==> config.mk <==
export PLATFORM = asap7
export DESIGN_NAME = pin_entry
export DESIGN_NICKNAME = d
export VERILOG_FILES = /design/src/rtl/pin_entry.sv
export SDC_FILE = /design/constraint.sdc
export NUM_CORES = 1
export LEC_CHECK = 0
export ABC_AREA = 0
export BUFFER_PORTS_ARGS = -buffer_cell BUFx2_ASAP7_75t_R
export CORE_MARGIN = 1.2
export CORE_UTILIZATION = 40
export CORNER = TC
export CTS_CLUSTER_DIAMETER = 15
export DETAILED_ROUTE_END_ITERATION = 10
export PLACE_DENSITY = 0.68
export SYNTH_ARGS = -nofsm -noshare
export SYNTH_HDL_FRONTEND = slang
export SYNTH_SLANG_ARGS = --single-unit
==> constraint.sdc <==
# times in ps, capacitances in fF
create_clock -name clk -period 703 [get_ports clk]
set_clock_uncertainty 10 [all_clocks]
set_input_delay 140.6 -clock clk [delete_from_list [all_inputs] [get_ports clk]]
set_output_delay 140.6 -clock clk [all_outputs]
set_load 10 [all_outputs]
==> src/rtl/pin_entry.sv <==
// pin_entry: keypad-side PIN assembler.
//   Collects four BCD digits from a strobed keypad, supports backspace,
//   clear and enter, and presents the packed PIN (first digit in [15:12])
//   to the gate controller over a valid/ready handshake. An entry left
//   idle for TIMEOUT_CYCLES cycles is dropped.
// Ports:
//   clk        system clock (rising edge)
//   rst        asynchronous reset, active low
//   key        key code: 0-9 digit, B backspace, C clear, E enter
//   key_vld    one-cycle key strobe
//   pass_rdy   consumer accepts pass
//   pass       packed PIN, non-zero only while pass_vld is high
//   pass_vld   pass valid, held stable until accepted
//   digit_cnt  digits currently buffered (0..4)
//   entry_err  one-cycle pulse: enter with fewer than 4 digits
//   timeout    one-cycle pulse: entry abandoned for inactivity
module pin_entry #(
  parameter int unsigned TIMEOUT_CYCLES = 255
) (
  input  logic        clk,
  input  logic        rst,
  input  logic [3:0]  key,
  input  logic        key_vld,
  input  logic        pass_rdy,
  output logic [15:0] pass,
  output logic        pass_vld,
  output logic [2:0]  digit_cnt,
  output logic        entry_err,
  output logic        timeout
);

  localparam logic [1:0] S_IDLE    = 2'd0;
  localparam logic [1:0] S_ENTRY   = 2'd1;
  localparam logic [1:0] S_PRESENT = 2'd2;

  // Expiry is detected one count early so the pulse lands exactly
  // TIMEOUT_CYCLES cycles after the last key edge.
  localparam logic [15:0] TMR_LAST = 16'(TIMEOUT_CYCLES - 1);

  logic [1:0]  state_q, state_d;
  logic [15:0] buf_q, buf_d;
  logic [2:0]  cnt_q, cnt_d;
  logic [15:0] pass_q, pass_d;
  logic        vld_q, vld_d;
  logic        err_q, err_d;
  logic        to_q, to_d;
  logic [15:0] tmr_q, tmr_d;

  logic is_dig, is_bs, is_clr, is_ent, is_key;

  assign is_dig = key_vld && (key <= 4'h9);
  assign is_bs  = key_vld && (key == 4'hB);
  assign is_clr = key_vld && (key == 4'hC);
  assign is_ent = key_vld && (key == 4'hE);
  // Unrecognised codes are not key events: they neither act nor reload the timer.
  assign is_key = is_dig || is_bs || is_clr || is_ent;

  always_comb begin
    state_d = state_q;
    buf_d   = buf_q;
    cnt_d   = cnt_q;
    pass_d  = pass_q;
    vld_d   = vld_q;
    err_d   = 1'b0;
    to_d    = 1'b0;
    tmr_d   = 16'd0;
    case (state_q)
      S_IDLE: begin
        if (is_dig) begin
          buf_d   = {12'h000, key};
          cnt_d   = 3'd1;
          state_d = S_ENTRY;
        end else if (is_ent) begin
          err_d = 1'b1;
        end
      end
      S_ENTRY: begin
        if (is_key) begin
          // Any recognised key, even an ignored fifth digit, counts as activity.
          if (is_dig) begin
            if (cnt_q < 3'd4) begin
              buf_d = {buf_q[11:0], key};
              cnt_d = cnt_q + 3'd1;
            end
          end else if (is_bs) begin
            buf_d = {4'h0, buf_q[15:4]};
            cnt_d = cnt_q - 3'd1;
            if (cnt_q == 3'd1) state_d = S_IDLE;
          end else if (is_clr) begin
            buf_d   = 16'h0000;
            cnt_d   = 3'd0;
            state_d = S_IDLE;
          end else begin
            if (cnt_q == 3'd4) begin
              pass_d  = buf_q;
              vld_d   = 1'b1;
              state_d = S_PRESENT;
            end else begin
              err_d   = 1'b1;
              buf_d   = 16'h0000;
              cnt_d   = 3'd0;
              state_d = S_IDLE;
            end
          end
        end else if (tmr_q == TMR_LAST) begin
          to_d    = 1'b1;
          buf_d   = 16'h0000;
          cnt_d   = 3'd0;
          state_d = S_IDLE;
        end else begin
          tmr_d = tmr_q + 16'd1;
        end
      end
      S_PRESENT: begin
        // Keys are dropped here; only the handshake moves us on.
        if (pass_rdy) begin
          pass_d  = 16'h0000;
          vld_d   = 1'b0;
          buf_d   = 16'h0000;
          cnt_d   = 3'd0;
          state_d = S_IDLE;
        end
      end
      default: begin
        state_d = S_IDLE;
        buf_d   = 16'h0000;
        cnt_d   = 3'd0;
        pass_d  = 16'h0000;
        vld_d   = 1'b0;
      end
    endcase
  end

  always_ff @(posedge clk or negedge rst) begin
    if (!rst) begin
      state_q <= S_IDLE;
      buf_q   <= 16'h0000;
      cnt_q   <= 3'd0;
      pass_q  <= 16'h0000;
      vld_q   <= 1'b0;
      err_q   <= 1'b0;
      to_q    <= 1'b0;
      tmr_q   <= 16'd0;
    end else begin
      state_q <= state_d;
      buf_q   <= buf_d;
      cnt_q   <= cnt_d;
      pass_q  <= pass_d;
      vld_q   <= vld_d;
      err_q   <= err_d;
      to_q    <= to_d;
      tmr_q   <= tmr_d;
    end
  end

  assign pass      = pass_q;
  assign pass_vld  = vld_q;
  assign digit_cnt = cnt_q;
  assign entry_err = err_q;
  assign timeout   = to_q;

endmodule

==> asap7_excerpts/config.mk <==
# Some lines of asap7/config.mk
# The design's config.mk overrides what is set with ?=.
export DONT_USE_CELLS          = *x1p*_ASAP7* *xp*_ASAP7*
export DONT_USE_CELLS          += SDF* ICG*
export PLACE_DENSITY ?= 0.60
export MIN_ROUTING_LAYER       ?= M2
export MIN_CLK_ROUTING_LAYER   ?= M4
export MAX_ROUTING_LAYER       ?= M7
==> asap7_excerpts/tech.lef <==
# Some lines of asap7/lef/asap7_tech_1x_201209.lef
LAYER M2
  TYPE ROUTING ;
  DIRECTION HORIZONTAL ;
  WIDTH 0.018 ;
  PITCH 0.045 0.036 ;
END M2
LAYER M3
  TYPE ROUTING ;
  DIRECTION VERTICAL ;
  PITCH 0.036 ;
  WIDTH 0.018 ;
END M3
LAYER M4
  TYPE ROUTING ;
  DIRECTION HORIZONTAL ;
  PITCH 0.048 ;
  WIDTH 0.024 ;
END M4
LAYER M5
  TYPE ROUTING ;
  DIRECTION VERTICAL ;
  PITCH 0.048 ;
  WIDTH 0.024 ;
END M5
LAYER M6
  TYPE ROUTING ;
  DIRECTION HORIZONTAL ;
  PITCH 0.064 ;
  WIDTH 0.032 ;
END M6
LAYER M7
  TYPE ROUTING ;
  DIRECTION VERTICAL ;
  PITCH 0.064 ;
  WIDTH 0.032 ;
  TYPE ROUTING ;
  DIRECTION VERTICAL ;
END M7
# Some lines of asap7/lef/asap7sc7p5t_28_R_1x_220121a.lef
SITE asap7sc7p5t
  CLASS CORE ;
  SIZE 0.054 BY 0.270 ;
END asap7sc7p5t
==> asap7_excerpts/setRC.tcl <==
# Some lines of asap7/setRC.tcl
# Resistance in kohm and capacitance in fF, per um of wire. Final timing uses extracted values instead.
set_layer_rc -layer M2 -resistance 4.62311E-02 -capacitance 1.84542E-01
set_layer_rc -layer M3 -resistance 3.63251E-02 -capacitance 1.53955E-01
set_layer_rc -layer M4 -resistance 2.03083E-02 -capacitance 1.89434E-01
set_layer_rc -layer M5 -resistance 1.93005E-02 -capacitance 1.71593E-01
set_layer_rc -layer M6 -resistance 1.18619E-02 -capacitance 1.76146E-01
set_layer_rc -layer M7 -resistance 1.25311E-02 -capacitance 1.47030E-01
set_wire_rc -signal -resistance 3.23151E-02 -capacitance 1.73323E-01
set_wire_rc -clock -resistance 5.13971E-02 -capacitance 1.44549E-01
==> asap7_excerpts/cells.lib <==
/* An excerpt, not the whole library; the values are those that the flow read. Cells: for some kinds
   of gate, the type with the most total area after synthesis (run 1). It also covers part of the
   worst setup path after layout (run 1). Delay tables are given for some arcs of that path, cut to
   the rows and columns near its slews and loads. Further tables are examples, with their first few
   index points only. All files have the units and conditions of the first. Other cells, attributes
   and tables are omitted. */
/* asap7/lib/NLDM/asap7sc7p5t_AO_RVT_TT_nldm_211120.lib.gz */
library (asap7sc7p5t_AO_RVT_TT_nldm_211120) {
  delay_model : table_lookup;
  capacitive_load_unit (1,ff);
  leakage_power_unit : "1pW";
  time_unit : "1ps";
  voltage_unit : "1V";
  nom_temperature : 25;
  nom_voltage : 0.7;
  operating_conditions (PVT_0P7V_25C) {
    process : 1;
    temperature : 25;
    voltage : 0.7;
  }
  lu_table_template (delay_template_7x7_x1) {
    variable_1 : input_net_transition;
    variable_2 : total_output_net_capacitance;
  }
  cell (AO21x1_ASAP7_75t_R) {
    area : 0.08748;
    pin (Y) {
      direction : output;
      function : "(A1 * A2) + (B)";
      timing () {
        related_pin : "A2";
        timing_sense : positive_unate;
        timing_type : combinational;
        cell_rise (delay_template_7x7_x1) {
          index_1 ("80, 160");
          index_2 ("0.72, 1.44, 2.88");
          values ( \
            "30.7877, 34.2057, 40.339", \
            "38.0617, 41.5957, 47.7751" \
          );
        }
      }
    }
    pin (A1) {
      direction : input;
      capacitance : 0.556025;
      rise_capacitance : 0.556025;
      fall_capacitance : 0.547479;
    }
    pin (A2) {
      direction : input;
      capacitance : 0.57002;
      rise_capacitance : 0.57002;
      fall_capacitance : 0.56961;
    }
    pin (B) {
      direction : input;
      capacitance : 0.570737;
      rise_capacitance : 0.56451;
      fall_capacitance : 0.570737;
    }
  }
}
/* asap7/lib/NLDM/asap7sc7p5t_INVBUF_RVT_TT_nldm_220122.lib.gz */
library (asap7sc7p5t_INVBUF_RVT_TT_nldm_211120) {
  lu_table_template (delay_template_7x7_x1) {
    variable_1 : input_net_transition;
    variable_2 : total_output_net_capacitance;
  }
  cell (INVx1_ASAP7_75t_R) {
    area : 0.04374;
    leakage_power () {
      value : 51.1588;
    }
    pin (Y) {
      direction : output;
      function : "!A";
      timing () {
        related_pin : "A";
        timing_sense : negative_unate;
        timing_type : combinational;
        cell_rise (delay_template_7x7_x1) {
          index_1 ("40, 80");
          index_2 ("5.76, 11.52");
          values ( \
            "39.9619, 62.513", \
            "54.3196, 77.9532" \
          );
        }
      }
    }
    pin (A) {
      direction : input;
      capacitance : 0.619928;
      rise_capacitance : 0.619928;
      fall_capacitance : 0.619647;
    }
  }
}
/* asap7/lib/NLDM/asap7sc7p5t_OA_RVT_TT_nldm_211120.lib.gz */
library (asap7sc7p5t_OA_RVT_TT_nldm_211120) {
  cell (OAI21x1_ASAP7_75t_R) {
    area : 0.11664;
    leakage_power () {
      value : 140.085;
    }
    pin (Y) {
      direction : output;
      function : "(!A1 * !A2) + (!B)";
    }
    pin (A1) {
      direction : input;
      capacitance : 1.1124;
      rise_capacitance : 1.1124;
      fall_capacitance : 1.09705;
    }
    pin (A2) {
      direction : input;
      capacitance : 0.952497;
      rise_capacitance : 0.952497;
      fall_capacitance : 0.952422;
    }
    pin (B) {
      direction : input;
      capacitance : 1.25069;
      rise_capacitance : 1.24855;
      fall_capacitance : 1.25069;
    }
  }
}
/* asap7/lib/NLDM/asap7sc7p5t_SEQ_RVT_TT_nldm_220123.lib */
library (asap7sc7p5t_SEQ_RVT_TT_nldm_220123) {
  lu_table_template (delay_template_7x7) {
    variable_1 : input_net_transition;
    variable_2 : total_output_net_capacitance;
  }
  power_lut_template (passive_power_template_7x1) {
    variable_1 : input_transition_time;
  }
  cell (DFFASRHQNx1_ASAP7_75t_R) {
    area : 0.37908;
    leakage_power () {
      value : 288.555;
    }
    pin (QN) {
      direction : output;
      function : "IQN";
      timing () {
        related_pin : "CLK";
        timing_sense : non_unate;
        timing_type : rising_edge;
        cell_fall (delay_template_7x7) {
          index_1 ("40, 80, 160");
          index_2 ("2.88, 5.76");
          values ( \
            "77.9739, 91.4094", \
            "86.1947, 99.6339", \
            "97.4044, 110.844" \
          );
        }
      }
    }
    pin (CLK) {
      direction : input;
      capacitance : 0.462899;
      rise_capacitance : 0.462899;
      fall_capacitance : 0.461096;
      internal_power () {
        when : "(!D * !RESETN * !SETN * !QN)";
        rise_power (passive_power_template_7x1) {
          index_1 ("5, 10");
          values ( \
            "0.267014, 0.264108" \
          );
        }
      }
    }
    pin (D) {
      direction : input;
      capacitance : 0.561679;
      rise_capacitance : 0.561679;
      fall_capacitance : 0.558755;
    }
    pin (RESETN) {
      direction : input;
      capacitance : 0.73979;
      rise_capacitance : 0.73979;
      fall_capacitance : 0.737324;
    }
    pin (SETN) {
      direction : input;
      capacitance : 1.07945;
      rise_capacitance : 1.07724;
      fall_capacitance : 1.07945;
    }
    ff (IQN,IQNN) {
      clear : "!SETN";
      clocked_on : "CLK";
      next_state : "!D";
      preset : "!RESETN";
    }
  }
}
/* asap7/lib/NLDM/asap7sc7p5t_SIMPLE_RVT_TT_nldm_211120.lib.gz */
library (asap7sc7p5t_SIMPLE_RVT_TT_nldm_211120) {
  lu_table_template (delay_template_7x7_x1) {
    variable_1 : input_net_transition;
    variable_2 : total_output_net_capacitance;
  }
  power_lut_template (power_template_7x7_x1) {
    variable_1 : input_transition_time;
    variable_2 : total_output_net_capacitance;
  }
  cell (AND2x4_ASAP7_75t_R) {
    area : 0.1458;
    pin (Y) {
      direction : output;
      function : "(A * B)";
      timing () {
        related_pin : "B";
        timing_sense : positive_unate;
        timing_type : combinational;
        cell_fall (delay_template_7x7_x1) {
          index_1 ("40, 80, 160, 320");
          index_2 ("11.52, 23.04, 46.08");
          values ( \
            "38.357, 48.0821, 66.9339", \
            "47.6299, 57.5061, 76.3985", \
            "60.7765, 70.838, 89.8479", \
            "79.2852, 89.8106, 108.917" \
          );
        }
      }
    }
    pin (A) {
      direction : input;
      capacitance : 1.02282;
      rise_capacitance : 1.02282;
      fall_capacitance : 1.00014;
    }
    pin (B) {
      direction : input;
      capacitance : 0.986417;
      rise_capacitance : 0.98545;
      fall_capacitance : 0.986417;
    }
  }
  cell (AND3x1_ASAP7_75t_R) {
    area : 0.08748;
    leakage_power () {
      value : 100.76;
    }
    pin (Y) {
      direction : output;
      function : "(A * B * C)";
      internal_power () {
        related_pin : "C";
        rise_power (power_template_7x7_x1) {
          index_1 ("5, 10");
          index_2 ("0.72, 1.44");
          values ( \
            "0.0961498, 0.100344", \
            "0.092988, 0.09699" \
          );
        }
      }
    }
    pin (A) {
      direction : input;
      capacitance : 0.589755;
      rise_capacitance : 0.589102;
      fall_capacitance : 0.589755;
    }
    pin (B) {
      direction : input;
      capacitance : 0.553015;
      rise_capacitance : 0.553015;
      fall_capacitance : 0.541101;
    }
    pin (C) {
      direction : input;
      capacitance : 0.55229;
      rise_capacitance : 0.55229;
      fall_capacitance : 0.539277;
    }
  }
  cell (NAND2x1_ASAP7_75t_R) {
    area : 0.08748;
    pin (Y) {
      direction : output;
      function : "(!A) + (!B)";
      timing () {
        related_pin : "A";
        timing_sense : negative_unate;
        timing_type : combinational;
        cell_fall (delay_template_7x7_x1) {
          index_1 ("40, 80, 160");
          index_2 ("11.52, 23.04, 46.08");
          values ( \
            "47.2905, 80.2345, 145.816", \
            "56.6533, 89.7456, 155.222", \
            "71.4605, 108.493, 174.931" \
          );
        }
      }
    }
    pin (A) {
      direction : input;
      capacitance : 0.990183;
      rise_capacitance : 0.990183;
      fall_capacitance : 0.953971;
    }
    pin (B) {
      direction : input;
      capacitance : 0.990331;
      rise_capacitance : 0.988843;
      fall_capacitance : 0.990331;
    }
  }
  cell (OR3x1_ASAP7_75t_R) {
    area : 0.08748;
    pin (Y) {
      direction : output;
      function : "(A) + (B) + (C)";
      timing () {
        related_pin : "A";
        timing_sense : positive_unate;
        timing_type : combinational;
        cell_fall (delay_template_7x7_x1) {
          index_1 ("80, 160, 320");
          index_2 ("11.52, 23.04, 46.08");
          values ( \
            "83.2008, 120.714, 195.362", \
            "95.5756, 133.269, 208.129", \
            "113.851, 151.605, 226.904" \
          );
        }
      }
    }
    pin (A) {
      direction : input;
      capacitance : 0.591509;
      rise_capacitance : 0.591509;
      fall_capacitance : 0.589412;
    }
    pin (B) {
      direction : input;
      capacitance : 0.553062;
      rise_capacitance : 0.541743;
      fall_capacitance : 0.553062;
    }
    pin (C) {
      direction : input;
      capacitance : 0.553348;
      rise_capacitance : 0.540973;
      fall_capacitance : 0.553348;
    }
  }
}
Use of the excerpt's cells after synthesis (run 1) --
Instances and area:
- DFFASRHQNx1 | number 56, area of all instances 21.228 um^2
- AND3x1 | number 21, area of all instances 1.837 um^2
- INVx1 | number 39, area of all instances 1.706 um^2
- OAI21x1 | number 14, area of all instances 1.633 um^2
- AO21x1 | number 18, area of all instances 1.575 um^2
- NAND2x1 | number 16, area of all instances 1.400 um^2
- OR3x1 | number 15, area of all instances 1.312 um^2
- AND2x4 | number 2, area of all instances 0.292 um^2
- other types (23) | number 110, area of all instances 12.495 um^2
- all cells | number 291, area of all instances 43.478 um^2

Worst setup path after layout (run 1), arc by arc --
Extracted parasitics: loads include the wires, and delays are computed at the effective capacitance, not at the whole load.
Start of the path: kind reg2reg, clock arrival at the launching flip-flop 60.7 ps
Arcs:
- DFFASRHQNx1 | timing arc CLK -> QN, edges rise -> fall, wire delay to the input 0.0 ps, input transition 51.1 ps, fanout 5, load capacitance 3.68 fF, cell delay 83.8 ps
- INVx1 | timing arc A -> Y, edges fall -> rise, wire delay to the input 0.5 ps, input transition 44.9 ps, fanout 9, load capacitance 7.18 fF, cell delay 46.9 ps
- NAND2x1 | timing arc A -> Y, edges rise -> fall, wire delay to the input 1.0 ps, input transition 71.8 ps, fanout 18, load capacitance 15.27 fF, cell delay 62.9 ps
- OR3x1 | timing arc A -> Y, edges fall -> fall, wire delay to the input 1.4 ps, input transition 110.1 ps, fanout 13, load capacitance 17.64 fF, cell delay 104.0 ps
- AND2x4 | timing arc B -> Y, edges fall -> fall, wire delay to the input 3.2 ps, input transition 136.3 ps, fanout 20, load capacitance 13.77 fF, cell delay 58.2 ps
- NAND2x2 | timing arc A -> Y, edges fall -> rise, wire delay to the input 1.4 ps, input transition 32.9 ps, fanout 19, load capacitance 18.51 fF, cell delay 53.4 ps
- AO21x1 | timing arc A2 -> Y, edges rise -> rise, wire delay to the input 4.0 ps, input transition 97.0 ps, fanout 1, load capacitance 0.64 fF, cell delay 31.9 ps
End of the path: data arrival time 513.3 ps, required time 740.3 ps, slack 227.0 ps

==> results of run 1 <==
-- final cells by class --
class	instances	area [sq um]
clock buffers	5	0.365
clock inverters	3	0.277
fillers	555	56.8
inverters	40	1.76
multi-input cells	178	19.1
flip-flops and latches	56	21.2
well taps	76	2.22
tie cells	56	2.45
repair buffers	30	2.20
-- routing by layer --
layer  part of all wire  GRT usage
M4                0.089     0.0198
M6                    0          0
M7                    0          0
M2                 0.40      0.141
M3                 0.50      0.114
M5                0.017     0.0142
-- synth_stat cells --
| cell | count |
|---|---|
| NAND2x2 | 1 |
| OA31x2 | 2 |
| OAI22x1 | 10 |
| OA33x2 | 1 |
| OR2x2 | 4 |
| NAND3x1 | 1 |
| DFFASRHQNx1 | 56 |
| OA21x2 | 10 |
| BUFx3 | 3 |
| AND2x4 | 2 |
| TIEHIx1 | 1 |
| AO32x1 | 1 |
| OR5x1 | 1 |
| INVx2 | 1 |
| AO21x1 | 18 |
| AOI21x1 | 13 |
| NOR2x1 | 4 |
| OAI21x1 | 14 |
| AND4x1 | 8 |
| AND5x1 | 4 |
| OA22x2 | 9 |
| AND3x1 | 21 |
| NAND2x1 | 16 |
| OR4x1 | 4 |
| XOR2x2 | 4 |
| BUFx6f | 2 |
| BUFx2 | 11 |
| OR3x1 | 15 |
| INVx1 | 39 |
| AND2x2 | 6 |
| OA211x2 | 9 |
-- stage by stage --
step           worst slack [ps]  power, mW   util  std cells  hold WS, ps
3_5_place_dp                208      0.315  0.460        436         47.4
6_report                    227      0.353  0.466        444         44.2
5_1_grt                     212      0.365  0.466        444         47.6
2_1_floorplan               299      0.289      -        346         45.2
4_1_cts                     229      0.354  0.466        444         45.8
3_3_place_gp                218      0.314  0.460        436         47.2
-- cell usage in the layout (no fill, tap or decap), types with 13 or more instances in the layout --
| cell | Yosys | layout |
|---|---|---|
| BUFx2 | 11 | 34 |
| OAI21x1 | 14 | 14 |
| AND3x1 | 21 | 21 |
| OR3x1 | 15 | 15 |
| DFFASRHQNx1 | 56 | 56 |
| AO21x1 | 18 | 18 |
| AOI21x1 | 13 | 13 |
| NAND2x1 | 16 | 16 |
| TIEHIx1 | 1 | 56 |
| INVx1 | 39 | 39 |
-- registers in the layout (all words and copies together), names as in the netlist --
register and cells:
timeout 1, digit_cnt 3, pass_vld 1, tmr_q 16
state_q 2, buf_q 16, pass 16, entry_err 1
-- worst register-to-register path, stage delays in order, from the launching register on --
cell	delay [ps]
DFFASRHQNx1	84
INVx1	47
NAND2x1	64
OR3x1	105
AND2x4	61
NAND2x2	55
AO21x1	36
-- logic make-up after synthesis --
family | after synthesis
AO/OA/AOI/OAI | 87
AND/OR/NAND/NOR | 87
flip-flops | 56
buffers and inverters | 56
XOR/XNOR | 4
other | 1
-- report_power, final --
| part | internal [mW] | switching (mW) | total, mW |
|---|---|---|---|
| logic | 0.0591 | 0.108 | 0.167 |
| clock network | 0.00995 | 0.0317 | 0.0417 |
| registers | 0.113 | 0.0310 | 0.144 |
-- how the worst max path moves through the flow --
stage               start      endpoint  slack [ps]  depth (start not counted)
3_5_place_dp       key[3]      buf_q[3]         208                          7
6_report       state_q[0]  digit_cnt[1]         227                          6
5_1_grt        state_q[0]  digit_cnt[1]         212                          6
2_1_floorplan      key[3]      buf_q[7]         299                          9
3_3_place_gp       key[3]     buf_q[14]         218                          7
4_1_cts        state_q[0]      buf_q[3]         229                          6
==> summary.txt, run 1 <==
Clock tree
  – H-tree depth: 2
  – Post-CTS Setup Inserts: 0
  – TritonCTS clock tree: built
  – Sinks on Clock Net: 56
  – Clock tree buffer depth: 2
  – CTS buffer count: 5
  – Hold buffers post-CTS: 0
  – CTS clock-pin slew for the worst setup and hold paths: 54 ps
  – Worst-Skew Late Latency: 63 ps
  – Post-CTS resize count: 0
  – CTS root buf: BUFx2

Cells and area
  – Area grow syn2layout: 14.0%
  – Share of layout cells above drive strength 1: 0.236
  – Design Area, Final: 49.6 sq um
  – Fin nets: 375
  – N_diodes: 0

Timing
  – Final setup fails: 0
  – Setup_tns: 0 ps
  – Clock period minus worst slack: 476 ps
  – Max Fclk: 2.10 GHz
  – Fin crit share: 0.677
  – RSZ-0062 raised after global routing: false
  – Final Hold Fails: 0
  – Worst-Margin Slew: 253 ps
  – Rel. slew slack: 0.208
  – Max-slew violations: 0

Min path
  – WHS Endpoint: pass[15]
  – Hold Path Stages: 1
  – HP Class: reg2reg
  – Worst hold start: buf_q[15]

Global routing
  – Vias in the first global route: 2728
  – First-pass GRT wire length: 1.28 mm
  – Total gr overflow: 0
  – Largest net degree at the start of global routing: 57
  – GRT Util Overall: 0.0590

Drt
  – DR iter-0 viols: 78
  – Wire length on M2: 309 um
  – Pre-antenna DRT Iters: 4
  – # DRC: 0
  – Routed len/inst: 1.75 um
  – Drt total wl: 777 um
  – Routed wl M3: 385 um
  – Avg Vias per Cell: 6.62
  – M4 wire length: 69 um
  – Final ANT Viol Nets: 0
  – Vias post-DR: 2941

Worst setup path
  – Critical R2R Launch: state_q[0]
  – CP max-delay cell: OR3x1
  – R2R Setup Slk: 227 ps
  – Crit-path max cell delay: 104 ps
  – Buf/Inv on CP: 1
  – Kind of end point of the critical path: register
  – Startpoint class of the critical path: register
  – Largest fanout on the critical path: 20
  – Critical path arrival: 513 ps
  – R2R cell count: 6
  – CP cell instances: INVx1 -> NAND2x1 -> OR3x1 -> AND2x4 -> NAND2x2 -> AO21x1
  – Kind of cell adding the most delay to the critical path: simple AND/OR/NAND/NOR gates
  – Worst setup path class: reg2reg
  – CP required: 740 ps
  – FF-to-FF End: digit_cnt[1]

Synthesis
  – Largest family of logic cells by synthesized area: compound AO/OA/AOI/OAI gates
  – Synth cell types: 31
  – Post-Syn Area: 43.5 sq um
  – Synthesized-area fraction occupied by adder cells: 0
  – Top cell type's share of synthesized area: 0.488
  – Seq/Total Area, Yosys: 0.488
  – Top cell type by total area after synthesis: DFFASRHQNx1
  – Compound-Gate Fraction of Synth Area: 0.236
  – Synth area leaders: DFFASRHQNx1 (49%), AND3x1 (4.2%), INVx1 (3.9%)
  – FF+latch count, synth: 56
  – Mean area per synthesized cell: 0.149 sq um
  – XOR/XNOR Fraction of Synth Area: 0.0148
  – Syn Inst Count: 291
  – Yosys Warn Count: 1
  – Simple-Gate Fraction of Synth Area: 0.188

Floorplan
  – Initial Utilization: 0.409
  – I/O pins: 30
  – Core ar.: 106 sq um
  – Die Area: 164 sq um
  – Die Height: 12.8 um
  – Site row count: 38
  – Die width: 12.8 um

Power and ir drop
  – Worst VDD drop: 2750 uV
  – Cell Pwr Density: 7120 mW/mm^2
  – Cell leakage power: 30.7 nW

Placement
  – Hpwl dp: 564 um
  – RePlAce Congestion: 0.571
  – IO Port Bufs: 29
  – Placed instance area: 48.9 sq um

Job
  – Maxcap violations: 0

Outcome
  – Status: finished, final reports clean
Power figures use the tool's default switching activity.
==> inputs of run 2 (changes only) <==
- PLACE_DENSITY: 0.68 -> 0.7
- clock period: 703 -> 411 ps (I/O delays scaled with it)
==> run 2 against run 1 <==
Net effect:
- flip-flop and latch count is the same
- via count increased by 2.2%
- utilization grew 0.66 points
- global-route usage is essentially flat
- largest cell class unchanged
==> summary.txt, run 2 (synthesis gave the netlist of run 1 again) <==
Outcome
  – Status: finished, final reports clean

Worst setup path
  – Most frequent CP cell: OR3x1
  – Worst setup path class: reg2reg
  – CP required: 447 ps (-293 ps)
  – Crit-path max cell delay: 86 ps (-18 ps)
  – Largest fanout on the critical path: 6 (-70%)
  – CP cell instances: OR4x1 -> OR5x1 -> OR3x1 -> OR3x1 -> XOR2x2 -> AND2x4
  – Startpoint class of the critical path: register
  – Critical path arrival: 407 ps (-107 ps)
  – Kind of end point of the critical path: register
  – CP max-delay cell: DFFASRHQNx1

Global routing
  – GRT Util Overall: 0.0590 (about the same)
  – Total gr overflow: 0 (unchanged)
  – Vias in the first global route: 2685 (-1.6%)
  – Largest net degree at the start of global routing: 57 (unchanged)
  – First-pass GRT wire length: 1.29 mm (+0.39%)

Placement
  – Hpwl dp: 553 um (-1.9%)
  – IO Port Bufs: 29 (unchanged)
  – RePlAce Congestion: 0.540 (-5.5%)
  – Post-Place Worst Slack: 43.9 ps (-164 ps)
  – Placed insts: 444 (+1.8%)

Timing
  – Clock period minus worst slack: 371 ps (-105 ps)
  – Setup_tns: 0 ps (unchanged)
  – RSZ-0062 raised after global routing: false
  – Fin crit share: 0.902 (+0.224)
  – Max-slew violations: 0 (unchanged)
  – Rel. slew slack: 0.454 (+0.245)
  – Worst-Margin Slew: 175 ps (-78.5 ps)
  – Max Fclk: 2.70 GHz (+28%)
  – Hold slack: 25.7 ps (-18.4 ps)
  – Final Hold Fails: 0 (unchanged)
  – Final setup fails: 0 (unchanged)
  – Final WS setup: 40.4 ps (-187 ps)

Drt
  – Final ANT Viol Nets: 0 (unchanged)
  – M4 wire length: 64 um (-7.2%)
  – Routed len/inst: 1.72 um (-1.9%)
  – Vias post-DR: 3007 (+2.2%)
  – Drt total wl: 776 um (-0.13%)
  – DR iter-0 viols: 110 (+41%)
  – # DRC: 0 (unchanged)
  – Routed wl M3: 376 um (-2.3%)
  – Pre-antenna DRT Iters: 3 (-1)
  – Wire length on M2: 314 um (+1.6%)
  – Avg Vias per Cell: 6.65 (+0.43%)

Floorplan
  – Die Height: 12.8 um (unchanged)
  – Initial Utilization: 0.409 (unchanged)
  – Core ar.: 106 sq um (unchanged)
  – Die Area: 164 sq um (unchanged)
  – Site row count: 38 (unchanged)
  – Die width: 12.8 um (unchanged)
  – I/O pins: 30 (unchanged)

Clock tree
  – Post-CTS Setup Inserts: 0 (unchanged)
  – TritonCTS clock tree: built
  – CTS buffer count: 5 (unchanged)
  – CTS root buf: BUFx2
  – Hold buffers post-CTS: 0 (unchanged)
  – CTS clock-pin slew for the worst setup and hold paths: 54 ps (about the same)
  – Sinks on Clock Net: 56 (unchanged)
  – Clock tree buffer depth: 2 (unchanged)
  – Post-CTS resize count: 0 (unchanged)
  – H-tree depth: 2 (unchanged)
  – Worst-Skew Late Latency: 62 ps (about the same)

Job
  – Maxcap violations: 0 (unchanged)

Cells and area
  – Final Non-Filler Cells: 452 (+1.8%)
  – Area grow syn2layout: 15.7%
  – N_diodes: 0 (unchanged)
  – Share of layout cells above drive strength 1: 0.253 (+0.0162)
  – Most frequent cells in the layout: DFFASRHQNx1 (56), TIEHIx1 (56), INVx1 (39)
  – Fillers: 542 (-2.3%)
  – Fin nets: 383 (+2.1%)

Power and ir drop
  – Worst VDD drop: 4890 uV (+78%)
  – Cell leakage power: 31.9 nW (+3.9%)
  – Cell Pwr Density: 12100 mW/mm^2 (+70%)

Min path
  – HP Class: in2reg
[run 2: worst max-delay path: cells and delay by family, from the launching register on]
kind	cells	cell delay (ps)
flip-flops	1	86
XOR/XNOR	1	37
AND/OR/NAND/NOR	5	222
[run 2: final timing paths]
path | start | end | slack (ps) | cells past startpoint
max reg2reg | tmr_q[1] | tmr_q[15] | 40 | 6
max | tmr_q[1] | tmr_q[15] | 40 | 6
min reg2reg | pass_vld | pass_vld | 45 | 1
max in group asynchronous | rst | timeout | 300 | 2
min in group asynchronous | rst | pass[13] | 41 | 2
min | pass_rdy | state_q[1] | 26 | 3
[run 2: cell type report]
class | count | area [sq um] | share of cell area
Tap cell | 76 | 2.22 | 0.0441
Inverter | 40 | 1.76 | 0.0351
Multi-Input combinational cell | 178 | 19.1 | 0.380
Sequential cell | 56 | 21.2 | 0.422
Clock inverter | 3 | 0.277 | 0.00551
Tie cell | 56 | 2.45 | 0.0487
Clock buffer | 5 | 0.365 | 0.00725
Timing Repair Buffer | 38 | 2.90 | 0.0577
[run 2: report_power, final]
part	switching [mW]	internal [mW]	total (mW)	leakage [nW]
registers	0.0511	0.194	0.245	9.07
logic	0.187	0.105	0.292	22.2
clock network	0.0540	0.0170	0.0710	0.674
total	0.292	0.316	0.608	31.9
[run 2: through the flow]
step	area [sq um]	utilization	power [mW]
2_1_floorplan	45.9	-	0.494
5_1_grt	50.3	0.473	0.630
4_1_cts	50.3	0.473	0.610
3_3_place_gp	49.6	0.467	0.539
3_5_place_dp	49.6	0.467	0.542
6_report	50.3	0.473	0.608
[run 2: metal layers]
| metal | global-route usage | share of wire | vias up |
|---|---|---|---|
| M7 | 0 | 0 | - |
| M6 | 0 | 0 | 0 |
| M5 | 0.0172 | 0.026 | 0 |
| M4 | 0.0169 | 0.082 | 21 |
| M3 | 0.113 | 0.48 | 154 |
| M2 | 0.142 | 0.40 | 1707 |
| M1 | - | - | 1125 |
